$ cat config.mk
export PLATFORM = ihp-sg13g2
export DESIGN_NAME = prim_assembler
export DESIGN_NICKNAME = d
export VERILOG_FILES = /design/src/rtl/prim_assembler.sv
export SDC_FILE = /design/constraint.sdc
export NUM_CORES = 1
export LEC_CHECK = 0
export ABC_CLOCK_PERIOD_IN_PS = 2050
export BUFFER_PORTS_ARGS = -buffer_cell sg13g2_buf_2
export CAP_MARGIN = 20
export CORE_MARGIN = 25
export CORE_UTILIZATION = 40
export CTS_CLUSTER_DIAMETER = 40
export CTS_CLUSTER_SIZE = 7
export DETAILED_ROUTE_END_ITERATION = 8
export GPL_TIMING_DRIVEN = 0
export PLACE_DENSITY_LB_ADDON = 0.05
export SYNTH_ARGS = -nofsm -noshare
export SYNTH_HDL_FRONTEND = slang
export SYNTH_SLANG_ARGS = --single-unit
$ cat constraint.sdc
create_clock -name CLOCK_50 -period 2.05 [get_ports CLOCK_50]
set_clock_uncertainty 0.15 [all_clocks]
set_input_delay 0 -clock CLOCK_50 [delete_from_list [all_inputs] [get_ports CLOCK_50]]
set_output_delay 0 -clock CLOCK_50 [all_outputs]
set_load 0.1 [all_outputs]
$ cat src/rtl/prim_assembler.sv
`timescale 1ns/1ps
// Primitive assembly: buffers decode strobes in an event FIFO and groups vertices into
// points, lines or triangles. Define PA_CULL_DEGENERATE_EN to drop degenerate triangles.
module prim_assembler #(
    parameter int unsigned FIFO_DEPTH = 8,
    parameter int unsigned FIFO_AW    = 3,
    parameter int unsigned VW         = 32
) (
    input  logic          CLOCK_50,
    input  logic          Reset,
    input  logic          StartPrimitive,
    input  logic [3:0]    PrimitiveType,
    input  logic          Draw,
    input  logic [VW-1:0] Vertex,
    input  logic          EndPrimitive,
    input  logic          PrimReady,
    output logic          PrimValid,
    output logic [1:0]    PrimKind,
    output logic [VW-1:0] V0,
    output logic [VW-1:0] V1,
    output logic [VW-1:0] V2,
    output logic          Overflow,
    output logic          Busy
);

    localparam int unsigned EW = VW + 7;
    localparam logic [FIFO_AW:0] DepthC = (FIFO_AW + 1)'(FIFO_DEPTH);

    typedef enum logic [1:0] {StIdle, StAccum, StEmit} state_e;

    logic [EW-1:0]      mem_q [FIFO_DEPTH];
    logic [FIFO_AW-1:0] wr_ptr_q, rd_ptr_q;
    logic [FIFO_AW:0]   cnt_q;
    logic               fifo_empty, fifo_full, push_req, push, pop, overflow_q;

    logic [EW-1:0]      rd_entry;
    logic               e_start, e_end, e_draw;
    logic [3:0]         e_type;
    logic [VW-1:0]      e_vert;

    state_e             state_q, state_d;
    logic               close_q, close_d;
    logic [3:0]         type_q, type_d;
    logic [VW-1:0]      p0_q, p0_d, p1_q, p1_d;
    logic [15:0]        k_q, k_d, k_sat;
    logic               par_q, par_d;
    logic [1:0]         kind_q, kind_d, kind_n;
    logic [VW-1:0]      v0_q, v0_d, v1_q, v1_d, v2_q, v2_d;
    logic [VW-1:0]      a_v, b_v, c_v;
    logic               open_cur, open_n, emit, is_tri;

    assign fifo_empty = (cnt_q == '0);
    assign fifo_full  = (cnt_q == DepthC);
    assign push_req   = StartPrimitive | Draw | EndPrimitive;
    assign pop        = !fifo_empty && !(PrimValid && !PrimReady);
    // A pop in the same cycle frees the slot, so a full FIFO can still accept.
    assign push       = push_req && (!fifo_full || pop);

    assign rd_entry = mem_q[rd_ptr_q];
    assign e_start  = rd_entry[EW-1];
    assign e_end    = rd_entry[EW-2];
    assign e_draw   = rd_entry[EW-3];
    assign e_type   = rd_entry[EW-4 -: 4];
    assign e_vert   = rd_entry[VW-1:0];

    always_ff @(posedge CLOCK_50) begin
        if (push) mem_q[wr_ptr_q] <= {StartPrimitive, EndPrimitive, Draw, PrimitiveType, Vertex};
    end

    always_ff @(posedge CLOCK_50 or negedge Reset) begin
        if (!Reset) begin
            wr_ptr_q   <= '0;
            rd_ptr_q   <= '0;
            cnt_q      <= '0;
            overflow_q <= 1'b0;
        end else begin
            if (push) wr_ptr_q <= wr_ptr_q + 1'b1;
            if (pop)  rd_ptr_q <= rd_ptr_q + 1'b1;
            case ({push, pop})
                2'b10:   cnt_q <= cnt_q + 1'b1;
                2'b01:   cnt_q <= cnt_q - 1'b1;
                default: ;
            endcase
            if (push_req && !push) overflow_q <= 1'b1;
        end
    end

    // While emitting, the primitive stays open unless the emitting entry also closed it.
    assign open_cur = (state_q == StAccum) || (state_q == StEmit && !close_q);

    always_comb begin
        state_d = state_q;
        close_d = close_q;
        type_d  = type_q;
        p0_d    = p0_q;
        p1_d    = p1_q;
        k_d     = k_q;
        par_d   = par_q;
        kind_d  = kind_q;
        v0_d    = v0_q;
        v1_d    = v1_q;
        v2_d    = v2_q;
        k_sat   = '0;
        kind_n  = 2'd0;
        a_v     = '0;
        b_v     = '0;
        c_v     = '0;
        emit    = 1'b0;
        is_tri  = 1'b0;
        open_n  = open_cur;

        if (state_q == StEmit && PrimReady) state_d = close_q ? StIdle : StAccum;

        if (pop) begin
            open_n = open_cur || e_start;
            if (e_start) begin
                type_d = e_type;
                k_d    = '0;
                par_d  = 1'b0;
            end
            if (e_draw && open_n) begin
                k_sat = (k_d == 16'hFFFF) ? k_d : k_d + 16'd1;
                p1_d  = e_vert;
                if (k_d == '0) p0_d = e_vert;
                case (type_d)
                    4'd0: begin
                        emit = 1'b1;
                        a_v  = e_vert;
                        k_d  = k_sat;
                    end
                    4'd1: begin
                        if (k_d != '0) begin
                            emit   = 1'b1;
                            kind_n = 2'd1;
                            a_v    = p1_q;
                            b_v    = e_vert;
                            k_d    = '0;
                        end else begin
                            k_d = k_sat;
                        end
                    end
                    4'd2: begin
                        if (k_d != '0) begin
                            emit   = 1'b1;
                            kind_n = 2'd1;
                            a_v    = p1_q;
                            b_v    = e_vert;
                        end
                        k_d = k_sat;
                    end
                    4'd3: begin
                        if (k_d == 16'd2) begin
                            is_tri = 1'b1;
                            a_v    = p0_q;
                            b_v    = p1_q;
                            c_v    = e_vert;
                            k_d    = '0;
                        end else begin
                            k_d = k_sat;
                        end
                    end
                    4'd4: begin
                        // p0/p1 slide as the two most recent vertices of the strip.
                        if (k_d != '0) p0_d = p1_q;
                        if (k_d >= 16'd2) begin
                            is_tri = 1'b1;
                            a_v    = par_d ? p1_q : p0_q;
                            b_v    = par_d ? p0_q : p1_q;
                            c_v    = e_vert;
                            par_d  = !par_d;
                        end
                        k_d = k_sat;
                    end
                    4'd5: begin
                        if (k_d >= 16'd2) begin
                            is_tri = 1'b1;
                            a_v    = p0_q;
                            b_v    = p1_q;
                            c_v    = e_vert;
                        end
                        k_d = k_sat;
                    end
                    default: ;
                endcase
            end
            if (is_tri) begin
                emit   = 1'b1;
                kind_n = 2'd2;
`ifdef PA_CULL_DEGENERATE_EN
                if (a_v == b_v || b_v == c_v || a_v == c_v) emit = 1'b0;
`endif
            end
            if (e_end) begin
                open_n = 1'b0;
                k_d    = '0;
            end
            if (emit) begin
                state_d = StEmit;
                close_d = !open_n;
                kind_d  = kind_n;
                v0_d    = a_v;
                v1_d    = b_v;
                v2_d    = c_v;
            end else begin
                state_d = open_n ? StAccum : StIdle;
            end
        end
    end

    always_ff @(posedge CLOCK_50 or negedge Reset) begin
        if (!Reset) begin
            state_q <= StIdle;
            close_q <= 1'b0;
            type_q  <= '0;
            p0_q    <= '0;
            p1_q    <= '0;
            k_q     <= '0;
            par_q   <= 1'b0;
            kind_q  <= '0;
            v0_q    <= '0;
            v1_q    <= '0;
            v2_q    <= '0;
        end else begin
            state_q <= state_d;
            close_q <= close_d;
            type_q  <= type_d;
            p0_q    <= p0_d;
            p1_q    <= p1_d;
            k_q     <= k_d;
            par_q   <= par_d;
            kind_q  <= kind_d;
            v0_q    <= v0_d;
            v1_q    <= v1_d;
            v2_q    <= v2_d;
        end
    end

    assign PrimValid = (state_q == StEmit);
    assign PrimKind  = kind_q;
    assign V0        = v0_q;
    assign V1        = v1_q;
    assign V2        = v2_q;
    assign Overflow  = overflow_q;
    assign Busy      = !fifo_empty || PrimValid;

endmodule

==> reports/results.ini, run 1 <==
[run_status]
outcome = complete, but fails checks
violations = fanout limit, setup timing

[job]
maxCapViolations = 0

[die]
nWellTaps = 0
die_area_mm2 = 0.145
initial_core_util = 0.404
die_x_um = 381
core_mm2 = 0.109
die_y_um = 381
ios = 143
rows = 87

[detailed_routing]
drtIter0Drc = 1020
drc = 0
wl_um = 105000
vias = 17717
antenna_left = 0
post_drt_wl_per_cell_um = 36.1
via_per_inst = 6.08
first_pass_iters = 5

[layout]
final_cell_mix = dfrbpq_1, mux2_1, tiehi, buf_16, buf_1
drive_gt1_frac = 0.247
fin_area_mm2 = 0.0618
num_antenna_cells = 0
area_delta_synth_final_pct = 40.7
layout_commonest_cell = dfrbpq_1
fin_nets = 2871

[pwr]
seq_power_share = 0.346
power_frac_comb = 0.362
leakagePower_nw = 3560
power_switching_mw = 17.3
p_sw_frac = 0.280
p_per_area_mw_per_mm2 = 1000
ir_worst_vdd_mv = 15.5
power_mw = 61.8
p_clk_frac = 0.291
p_int_mw = 44.5

[sta]
rsz0062_at_grt = yes
finalMaxSlewViolations = 0
max_freq_mhz = 449
hold_viol_final = 0
layout_setup_ws_ns = -0.178
final-setup-viol-count = 132
drv_fanout = 1
final.period_utilization = 1.09
layout_min_cycle_time_ns = 2.23
max-slew-margin-rel = 0.856
hold_ws_ns = 0.0832
worstMarginPinSlew_ns = 0.361

[yosys]
synth_cells = 1945
synthDistinctLibCells = 37
synth_top_area_frac = 0.568
synthTopCellsByArea = dfrbpq_1, mux2_1, mux4_1
syn_area_mm2 = 0.0439
synth_warnings = 1
yosysTopAreaCell = dfrbpq_1
yosysSeqAreaShare = 0.568
synth-seq-cells = 509
synth-main-ff-cell = dfrbpq_1
syn_avg_cell_area_um2 = 22.6

[global_routing]
grt_pass1_vias = 18836
grt_usage = 0.0931
antenna_found_initial = 0
gr-total-overflow = 0
grt_pass1_wl_um = 152000
grt_max_degree = 17

[clocking]
insertion_delay_ns = 0.40
cts.path.max_buffers = 4
cts_tree = built
cts_made_buffers = 168
cts-root-buf = buf_16
clock-sinks = 509
htree_levels = 5
cts.clk_slew.worst_paths_ns = 0.02

[place]
dp_hpwl_um = 76800
postPlaceCellArea_mm2 = 0.0483
io_buffers = 102
place.gp.congestion = 0.482

[critical_path]
arrival_ns = 2.34
worstReg2RegStart = rd_ptr_q[0]
worstPathCellList = buf_16 -> mux4_1 -> mux2_1 -> buf_8 -> buf_8 -> buf_16 -> mux2_2 -> mux2_2 -> o21ai_1 -> buf_4 -> buf_8 -> nand2_2 -> buf_8 -> buf_8 -> a21o_1 -> o21ai_1
cp-startpoint = rd_ptr_q[0]
worstReg2RegEnd = k_q[5]
path_class = register to register
cp_slowest_cell = mux4_1
ff2ff_path_depth = 16
cp_max_fo = 8
cp_data_required_time_ns = 2.16
startpoint_type = register
end_kind = register
r2r_slack_ns = -0.18
critical_path.endpoint = k_q[5]
slowest_delay_ns = 0.22
cpMostUsedCell = buf_8

[min_path]
hp-class = input port to register

==> kinds of logic after synthesis <==
kind of cell    synth area share
flops                      0.568
mux                        0.216
compound gates            0.0929
simple gates              0.0595
buf+inv                   0.0606
xor+xnor                 0.00297
other cells             0.000165
==> stage by stage <==
| stage | util | TNS, ns | setup WS, ns | cells |
|---|---|---|---|---|
| after global placement | 0.433 | -214.93 | -0.955 | 2358 |
| final | 0.568 | -13.28 | -0.178 | 2914 |
| after floorplan | - | 0 | 0.0782 | 2256 |
| after CTS | 0.555 | -26.50 | -0.210 | 2870 |
| after detailed placement | 0.444 | -281.27 | -1.48 | 2522 |
| after global routing | 0.568 | -33.53 | -0.307 | 2914 |
==> what timing repair did <==
action                                  in CTS  in global routing
endpoints found under the setup margin     448                383
hold buffers                                40                  0
setup buffers                               58                 50
resized for setup                          342                159
pin swaps                                   21                 35
hold endpoints to repair                   321                  0
==> metal layers <==
metal | track usage | wire length, um
Metal2 | 0.224 | 54900
Metal5 | 0 | 56
Metal4 | 0.000872 | 2450
Metal3 | 0.154 | 47700
==> cells in the mapped netlist, types with 4 or more instances <==
master and n:
o21ai_1 171, xnor2_1 6, a21o_1 16, nor2b_1 44
buf_4 28, nand3_1 11, a221oi_1 34, buf_2 74
a22oi_1 65, inv_1 46, mux4_1 78, nor4_1 4
nor3_1 14, or2_1 13, nand2_1 56, nor2_2 10
or4_1 4, nand4_1 6, nor2_1 113, and3_1 4
dfrbpq_1 509, buf_16 6, buf_1 107, buf_8 12
mux2_1 357, nand3b_1 6, nand2b_1 14, a21oi_1 121
==> worst min-delay path by stage <==
stage / endpoint / start / cells past startpoint / slack (ns)
3_5_place_dp: mem_q[6][37] / EndPrimitive / 2 / 0.1
4_1_cts: mem_q[6][37] / EndPrimitive / 3 / 0.04
2_1_floorplan: Overflow / Reset / 0 / -0.05
3_3_place_gp: Overflow / Overflow / 1 / 0.13
6_report: mem_q[6][37] / EndPrimitive / 3 / 0.08
5_1_grt: mem_q[6][37] / EndPrimitive / 3 / 0.05
==> flip-flops by register name (all words and copies together) (netlist names) <==
| register | flops |
|---|---|
| Overflow | 1 |
| PrimKind | 2 |
| V0 | 32 |
| V1 | 32 |
| V2 | 32 |
| close_q | 1 |
| cnt_q | 4 |
| k_q | 16 |
| mem_q | 312 |
| p0_q | 32 |
| p1_q | 32 |
| par_q | 1 |
| rd_ptr_q | 3 |
| state_q | 2 |
| type_q | 4 |
| wr_ptr_q | 3 |
==> power by group through the flow <==
stage | Clock, mW | Combinational, mW | Sequential, mW
2_1_floorplan | 0 | 11.1 | 22.5
3_3_place_gp | 0 | 16.9 | 21.3
3_5_place_dp | 0 | 17.8 | 21.4
4_1_cts | 18.1 | 20.7 | 21.4
5_1_grt | 18.6 | 24.0 | 21.7
6_report | 18.0 | 22.4 | 21.4
==> area by class of cell <==
class	instances	area (um2)
multi-input cells	1162	16800
repair buffers	412	5820
inverters	46	250
plain buffers	218	2840
fillers	5438	47000
flip-flops and latches	509	24900
tie cells	312	2260
clock buffers	192	8450
clock inverters	63	450
==> worst max-delay path, delay by kind of cell (launching register included) <==
family / cells / cell delay [ns]
buffers and inverters: 8 / 0.72
multiplexers: 4 / 0.70
AO/OA/AOI/OAI: 3 / 0.27
flip-flops: 1 / 0.20
AND/OR/NAND/NOR: 1 / 0.06
(Power assumes the default switching activity.)
==> run 2: changes to the inputs <==
--- a/config.mk
+++ b/config.mk
@@ -6,13 +6,14 @@
 export NUM_CORES = 1
 export LEC_CHECK = 0
 export ABC_CLOCK_PERIOD_IN_PS = 2050
-export BUFFER_PORTS_ARGS = -buffer_cell sg13g2_buf_2
 export CAP_MARGIN = 20
 export CORE_MARGIN = 25
 export CORE_UTILIZATION = 40
+export CTS_BUF_LIST = sg13g2_buf_2
 export CTS_CLUSTER_DIAMETER = 40
 export CTS_CLUSTER_SIZE = 7
 export DETAILED_ROUTE_END_ITERATION = 8
+export DONT_BUFFER_PORTS = 1
 export GPL_TIMING_DRIVEN = 0
 export PLACE_DENSITY_LB_ADDON = 0.05
 export SYNTH_ARGS = -nofsm -noshare
==> run 2 against run 1 <==
Effect of this change: the flow finishes with violations (hold timing, fanout limit, setup timing); die area is the same; via count is 2.8% lower; hold slack worse by 0.80 ns; combinational power down 8%; wire length shrank 3.5%; non-clock buffer count decreased by 110; first-iteration DRC count is 2.4% lower; cell area fell by 12%; clock-buffer cell count shrank 15; critical path depth decreased by 1; largest power group is now registers.
==> reports/results.ini, run 2 (synthesis gave the netlist of run 1 again) <==
[clocking]
postCtsHoldBufs = 81  ; +100%
cts.path.max_buffers = 4  ; unchanged
cts.clk_slew.worst_paths_ns = 0.07  ; +0.05 ns
cts_made_buffers = 167  ; -0.60%
insertion_delay_ns = 0.72  ; +0.32 ns
cts-root-buf = buf_2
cts_tree = built
htree_levels = 5  ; unchanged
clock-sinks = 509  ; unchanged

[critical_path]
cpMostUsedCell = buf_8
worstPathCellList = buf_16 -> mux4_1 -> mux2_1 -> buf_8 -> mux2_1 -> buf_8 -> xor2_1 -> a221oi_1 -> buf_4 -> nor2_2 -> buf_8 -> buf_16 -> buf_4 -> buf_8 -> a21oi_1
path_class = register to register
startpoint_type = register
arrival_ns = 2.62  ; +0.28 ns
critPathTopFamily = buffers and inverters
cp_slowest_cell = dfrbpq_2
r2r_slack_ns = -0.16  ; +0.02 ns
slowest_delay_ns = 0.22  ; about the same
critical_path_buf_inv_count = 8  ; unchanged
cp_max_fo = 8  ; unchanged
cp_data_required_time_ns = 2.47  ; +0.31 ns
end_kind = register

[detailed_routing]
first_pass_iters = 5  ; unchanged
vias = 17218  ; -2.8%
dr_wl_metal3_um = 46100  ; -3.3%
wl_metal2_um = 53300  ; -2.9%
drtIter0Drc = 996  ; -2.4%
post_drt_wl_per_cell_um = 36.3  ; +0.54%
wl_metal4_um = 2010  ; -18%
via_per_inst = 6.15  ; +1.2%
drc = 0  ; unchanged
wl_um = 102000  ; -3.5%
antenna_left = 0  ; unchanged

[layout]
fin_area_mm2 = 0.0546  ; -12%
register_area_mm2 = 0.0249  ; about the same
fin_nets = 2760  ; -3.9%
drive_gt1_frac = 0.223  ; -0.0241
area_delta_synth_final_pct = 24.2
fillCellCount = 6011  ; +11%
final_cell_mix = dfrbpq_1, mux2_1, tiehi, buf_2, o21ai_1
num_antenna_cells = 0  ; unchanged
regMostFlops = mem_q
layout_commonest_cell = dfrbpq_1
instances_no_fill = 2798  ; -4.0%
multi_input_area_mm2 = 0.0168  ; +0.15%
final_util = 0.502  ; -0.0664
largest_reg_flops = 312  ; unchanged

[global_routing]
grt_max_degree = 198  ; +181
grt_pass1_wl_um = 147000  ; -3.4%
grt_usage = 0.0899  ; -0.00314
gr-total-overflow = 0  ; unchanged
antenna_found_initial = 1  ; +1
grt_pass1_vias = 18263  ; -3.0%

[place]
dp_hpwl_um = 73400  ; -4.4%
io_buffers = 0  ; -100%
place.gp.congestion = 0.480  ; -0.39%
dp.cells = 2385  ; -5.4%
postPlaceCellArea_mm2 = 0.0471  ; -2.4%

[sta]
finalMaxSlewViolations = 0  ; unchanged
final.period_utilization = 1.08  ; -0.0107
max_freq_mhz = 453  ; +0.99%
drv_fanout = 1  ; unchanged
layout_min_cycle_time_ns = 2.21  ; -0.0219 ns
hold_ws_ns = -0.716  ; -0.799 ns
layout_setup_ws_ns = -0.156  ; +0.0219 ns
worstMarginPinSlew_ns = 0.530  ; +0.169 ns
rsz0062_at_grt = yes
final-setup-viol-count = 138  ; +4.5%
max-slew-margin-rel = 0.789  ; -0.0674
hold_viol_final = 197  ; +197

[run_status]
violations = hold timing, fanout limit, setup timing
outcome = complete, but fails checks

[die]
core_mm2 = 0.109  ; unchanged
die_area_mm2 = 0.145  ; unchanged
rows = 87  ; unchanged
nWellTaps = 0  ; unchanged
initial_core_util = 0.404  ; unchanged
ios = 143  ; unchanged
die_y_um = 381  ; unchanged
die_x_um = 381  ; unchanged

[pwr]
p_per_area_mw_per_mm2 = 883  ; -12%
ir_worst_vdd_mv = 10.8  ; -30%
leakagePower_nw = 3780  ; +6.1%

[job]
maxCapViolations = 0  ; unchanged

[min_path]
hp-class = input port to async pin

## run 2: cell count changes in the layout (fill, tap and decap cells not counted), sizes merged
cell and delta:
buf -166, inv +9, dlygate4sd3 +41
## run 2: power by group
group | total (mW) | switching, mW | internal, mW
Clock | 4.78 | 2.85 | 1.92
Sequential | 22.9 | 3.33 | 19.6
Combinational | 20.5 | 9.02 | 11.4
## run 2: routing by layer
metal	track usage	share of wire
Metal4	0.000639	0.020
Metal3	0.149	0.45
Metal2	0.216	0.53
Metal5	0	0.00040
## run 2: stage by stage
step	hold WS, ns	setup WS, ns	TNS (ns)	total power, mW
finish	-0.716	-0.156	-12.39	48.2
global route	-0.817	-0.308	-33.43	50.5
CTS	-0.696	-0.202	-24.43	46.3
detailed placement	0.0671	-1.46	-275.07	38.7
global placement	0.0762	-0.621	-44.66	37.7
floorplan	-0.0530	0.0782	0	33.5
## run 2: worst paths after layout
check                                 start  depth (start not counted)         end
max in group asynchronous             Reset                          0  state_q[1]
worst min register to register     p0_q[27]                          2    p0_q[27]
min in group CLOCK_50              p0_q[27]                          2    p0_q[27]
worst max register to register  rd_ptr_q[0]                         15      V0[20]
worst max-delay path            rd_ptr_q[0]                         15      V0[20]
worst min-delay path                  Reset                          0      V0[19]
## run 2: what timing repair did
action / CTS / global route
cloned: 0 / 0
pin swaps: 15 / 32
gates resized for setup: 309 / 190
setup buffers: 52 / 42
setup endpoints to repair: 449 / 379
endpoints found under the hold margin: 540 / 197
## run 2: final cells by class
cell class,count,share of cell area
plain buffers,217,0.0524
clock buffers,177,0.0294
clock inverters,72,0.0106
inverters,46,0.00459
multi-input cells,1162,0.308
flip-flops and latches,509,0.457
tie cells,312,0.0415
repair buffers,303,0.0966
## run 2: worst register-to-register path: stages (launching register included)
cell and delay [ns]:
dfrbpq_2 0.22, buf_16 0.09, mux4_1 0.22, mux2_1 0.14, buf_8 0.10, mux2_1 0.14
buf_8 0.09, xor2_1 0.11, a221oi_1 0.17, buf_4 0.15, nor2_2 0.05, buf_8 0.08
buf_16 0.09, buf_4 0.12, buf_8 0.11, a21oi_1 0.06
==> run 3: changes to the inputs <==
--- a/config.mk
+++ b/config.mk
@@ -8,7 +8,7 @@
 export ABC_CLOCK_PERIOD_IN_PS = 2050
 export CAP_MARGIN = 20
 export CORE_MARGIN = 25
-export CORE_UTILIZATION = 40
+export CORE_UTILIZATION = 56
 export CTS_BUF_LIST = sg13g2_buf_2
 export CTS_CLUSTER_DIAMETER = 40
 export CTS_CLUSTER_SIZE = 7
==> run 3 against run 2 <==
Effect of this change: the flow still finishes with violations (hold timing, fanout limit, setup timing); global-route usage grew 2.2 points; via count grew 2.2%; hold slack gained 0.10 ns.
==> reports/results.ini, run 3 (synthesis gave the netlist of run 1 again) <==
[sta]
setup_tns_ns = -14.32  ; -1.93 ns
final-setup-viol-count = 156  ; +13%
hold_ws_ns = -0.615  ; +0.101 ns
final.period_utilization = 1.10  ; +0.0206
hold_viol_final = 197  ; unchanged
finalMaxSlewViolations = 0  ; unchanged
max-slew-margin-rel = 0.794  ; +0.00591
worstMarginPinSlew_ns = 0.515  ; -0.0148 ns
layout_min_cycle_time_ns = 2.25  ; +0.0423 ns
drv_fanout = 1  ; unchanged
max_freq_mhz = 445  ; -1.9%
layout_setup_ws_ns = -0.198  ; -0.0423 ns
rsz0062_at_grt = yes

[pwr]
p_sw_frac = 0.315  ; about the same
leakagePower_nw = 1850  ; -51%
p_per_area_mw_per_mm2 = 891  ; +0.98%
seq_power_share = 0.468  ; -0.008
p_clk_frac = 0.084  ; -0.015
ir_worst_vdd_mv = 14.0  ; +29%
power_switching_mw = 15.5  ; +1.7%
p_int_mw = 33.6  ; +1.9%
power_mw = 49.0  ; +1.8%
power_frac_comb = 0.448  ; +0.023

[detailed_routing]
drtIter0Drc = 1193  ; +20%
drc = 0  ; unchanged
post_drt_wl_per_cell_um = 35.2  ; -2.9%
first_pass_iters = 5  ; unchanged
antenna_left = 0  ; unchanged
vias = 17597  ; +2.2%
wl_um = 97100  ; -4.3%
via_per_inst = 6.38  ; +3.7%

[clocking]
cts-root-buf = buf_2
cts_made_buffers = 123  ; -26%
htree_levels = 4  ; -1
clock-sinks = 509  ; unchanged
cts.clk_slew.worst_paths_ns = 0.07  ; about the same
cts_tree = built
insertion_delay_ns = 0.61  ; -0.11 ns
cts.path.max_buffers = 3  ; -1

[critical_path]
startpoint_type = register
path_class = register to register
cp_data_required_time_ns = 2.38  ; -0.09 ns
cp_max_fo = 7  ; -1
end_kind = register
arrival_ns = 2.57  ; -0.05 ns

[place]
dp.cells = 2385  ; unchanged
place.gp.congestion = 0.536  ; +12%
place_ws_ns = -1.38  ; +0.0718 ns
dp_hpwl_um = 68000  ; -7.3%
io_buffers = 0  ; unchanged
postPlaceCellArea_mm2 = 0.0471  ; unchanged

[layout]
fin_area_mm2 = 0.0550  ; +0.83%
regMostFlops = mem_q
largest_reg_flops = 312  ; unchanged
layout_commonest_cell = dfrbpq_1
multi_input_area_mm2 = 0.0170  ; +1.0%
area_delta_synth_final_pct = 25.3
register_area_mm2 = 0.0249  ; unchanged
final_cell_mix = dfrbpq_1, mux2_1, tiehi, buf_2, o21ai_1
final_util = 0.714  ; +0.212
fin_nets = 2722  ; -1.4%
drive_gt1_frac = 0.224  ; +0.000702
num_antenna_cells = 0  ; unchanged
instances_no_fill = 2758  ; -1.4%
fillCellCount = 3192  ; -47%

[die]
core_mm2 = 0.0771  ; -29%
die_x_um = 330  ; -13%
die_area_mm2 = 0.109  ; -25%
ios = 143  ; unchanged
die_y_um = 330  ; -13%
rows = 73  ; -16%
nWellTaps = 0  ; unchanged
initial_core_util = 0.570  ; +0.166

[global_routing]
grt_max_degree = 198  ; unchanged
grt_pass1_vias = 17921  ; -1.9%
grt_pass1_wl_um = 139000  ; -5.1%
grt_usage = 0.112  ; +0.0219
gr-total-overflow = 0  ; unchanged
antenna_found_initial = 1  ; unchanged

[min_path]
hp-class = input port to async pin

[job]
maxCapViolations = 0  ; unchanged

[run_status]
outcome = complete, but fails checks
violations = hold timing, fanout limit, setup timing

==> run 3: metal layers <==
| metal | vias to the layer above | routed length [um] | global-route usage |
|---|---|---|---|
| Metal3 | 622 | 41100 | 0.172 |
| Metal5 | - | 64 | 0 |
| Metal1 | 8674 | - | - |
| Metal2 | 8297 | 51200 | 0.281 |
| Metal4 | 4 | 4780 | 0.00590 |
==> run 3: final timing paths <==
check,start,endpoint,slack (ns),cells past startpoint
setup / recovery,rd_ptr_q[0],k_q[6],-0.20,13
hold / removal,Reset,V2[19],-0.62,0
setup reg to reg,rd_ptr_q[0],k_q[6],-0.20,13
hold reg to reg,mem_q[7][15],mem_q[7][15],0.17,1
max in group asynchronous,Reset,p0_q[8],2.22,0
min in group CLOCK_50,PrimReady,par_q,0.07,6
==> run 3: cell type report <==
class	instances	share of cell area
Buffer	210	0.0529
Multi-Input combinational cell	1162	0.308
Clock inverter	74	0.0112
Timing Repair Buffer	316	0.107
Sequential cell	509	0.453
Inverter	46	0.00458
Clock buffer	129	0.0213
Tie cell	312	0.0412
==> run 3: power by group through the flow <==
stage	Sequential [mW]	Combinational (mW)	Clock, mW
after floorplan	22.5	11.1	0
after global placement	23.0	14.1	0
after detailed placement	23.2	15.2	0
after CTS	22.9	19.5	4.10
after global routing	23.3	23.3	4.56
final	22.9	22.0	4.13
==> run 3: timing repair <==
item,in CTS,in global routing
hold endpoints to repair,539,208
setup endpoints to repair,441,355
gates resized for setup,415,173
setup buffers,65,45
pin swaps,57,35
hold buffers,80,2
==> run 3: critical path: stages (launching register included) <==
cell	delay, ns
dfrbpq_2	0.21
buf_16	0.08
mux4_1	0.22
mux2_2	0.23
buf_8	0.11
buf_16	0.07
mux2_2	0.14
mux2_2	0.19
o21ai_1	0.15
buf_4	0.16
buf_1	0.08
a21oi_1	0.07
o21ai_1	0.13
a21o_1	0.13
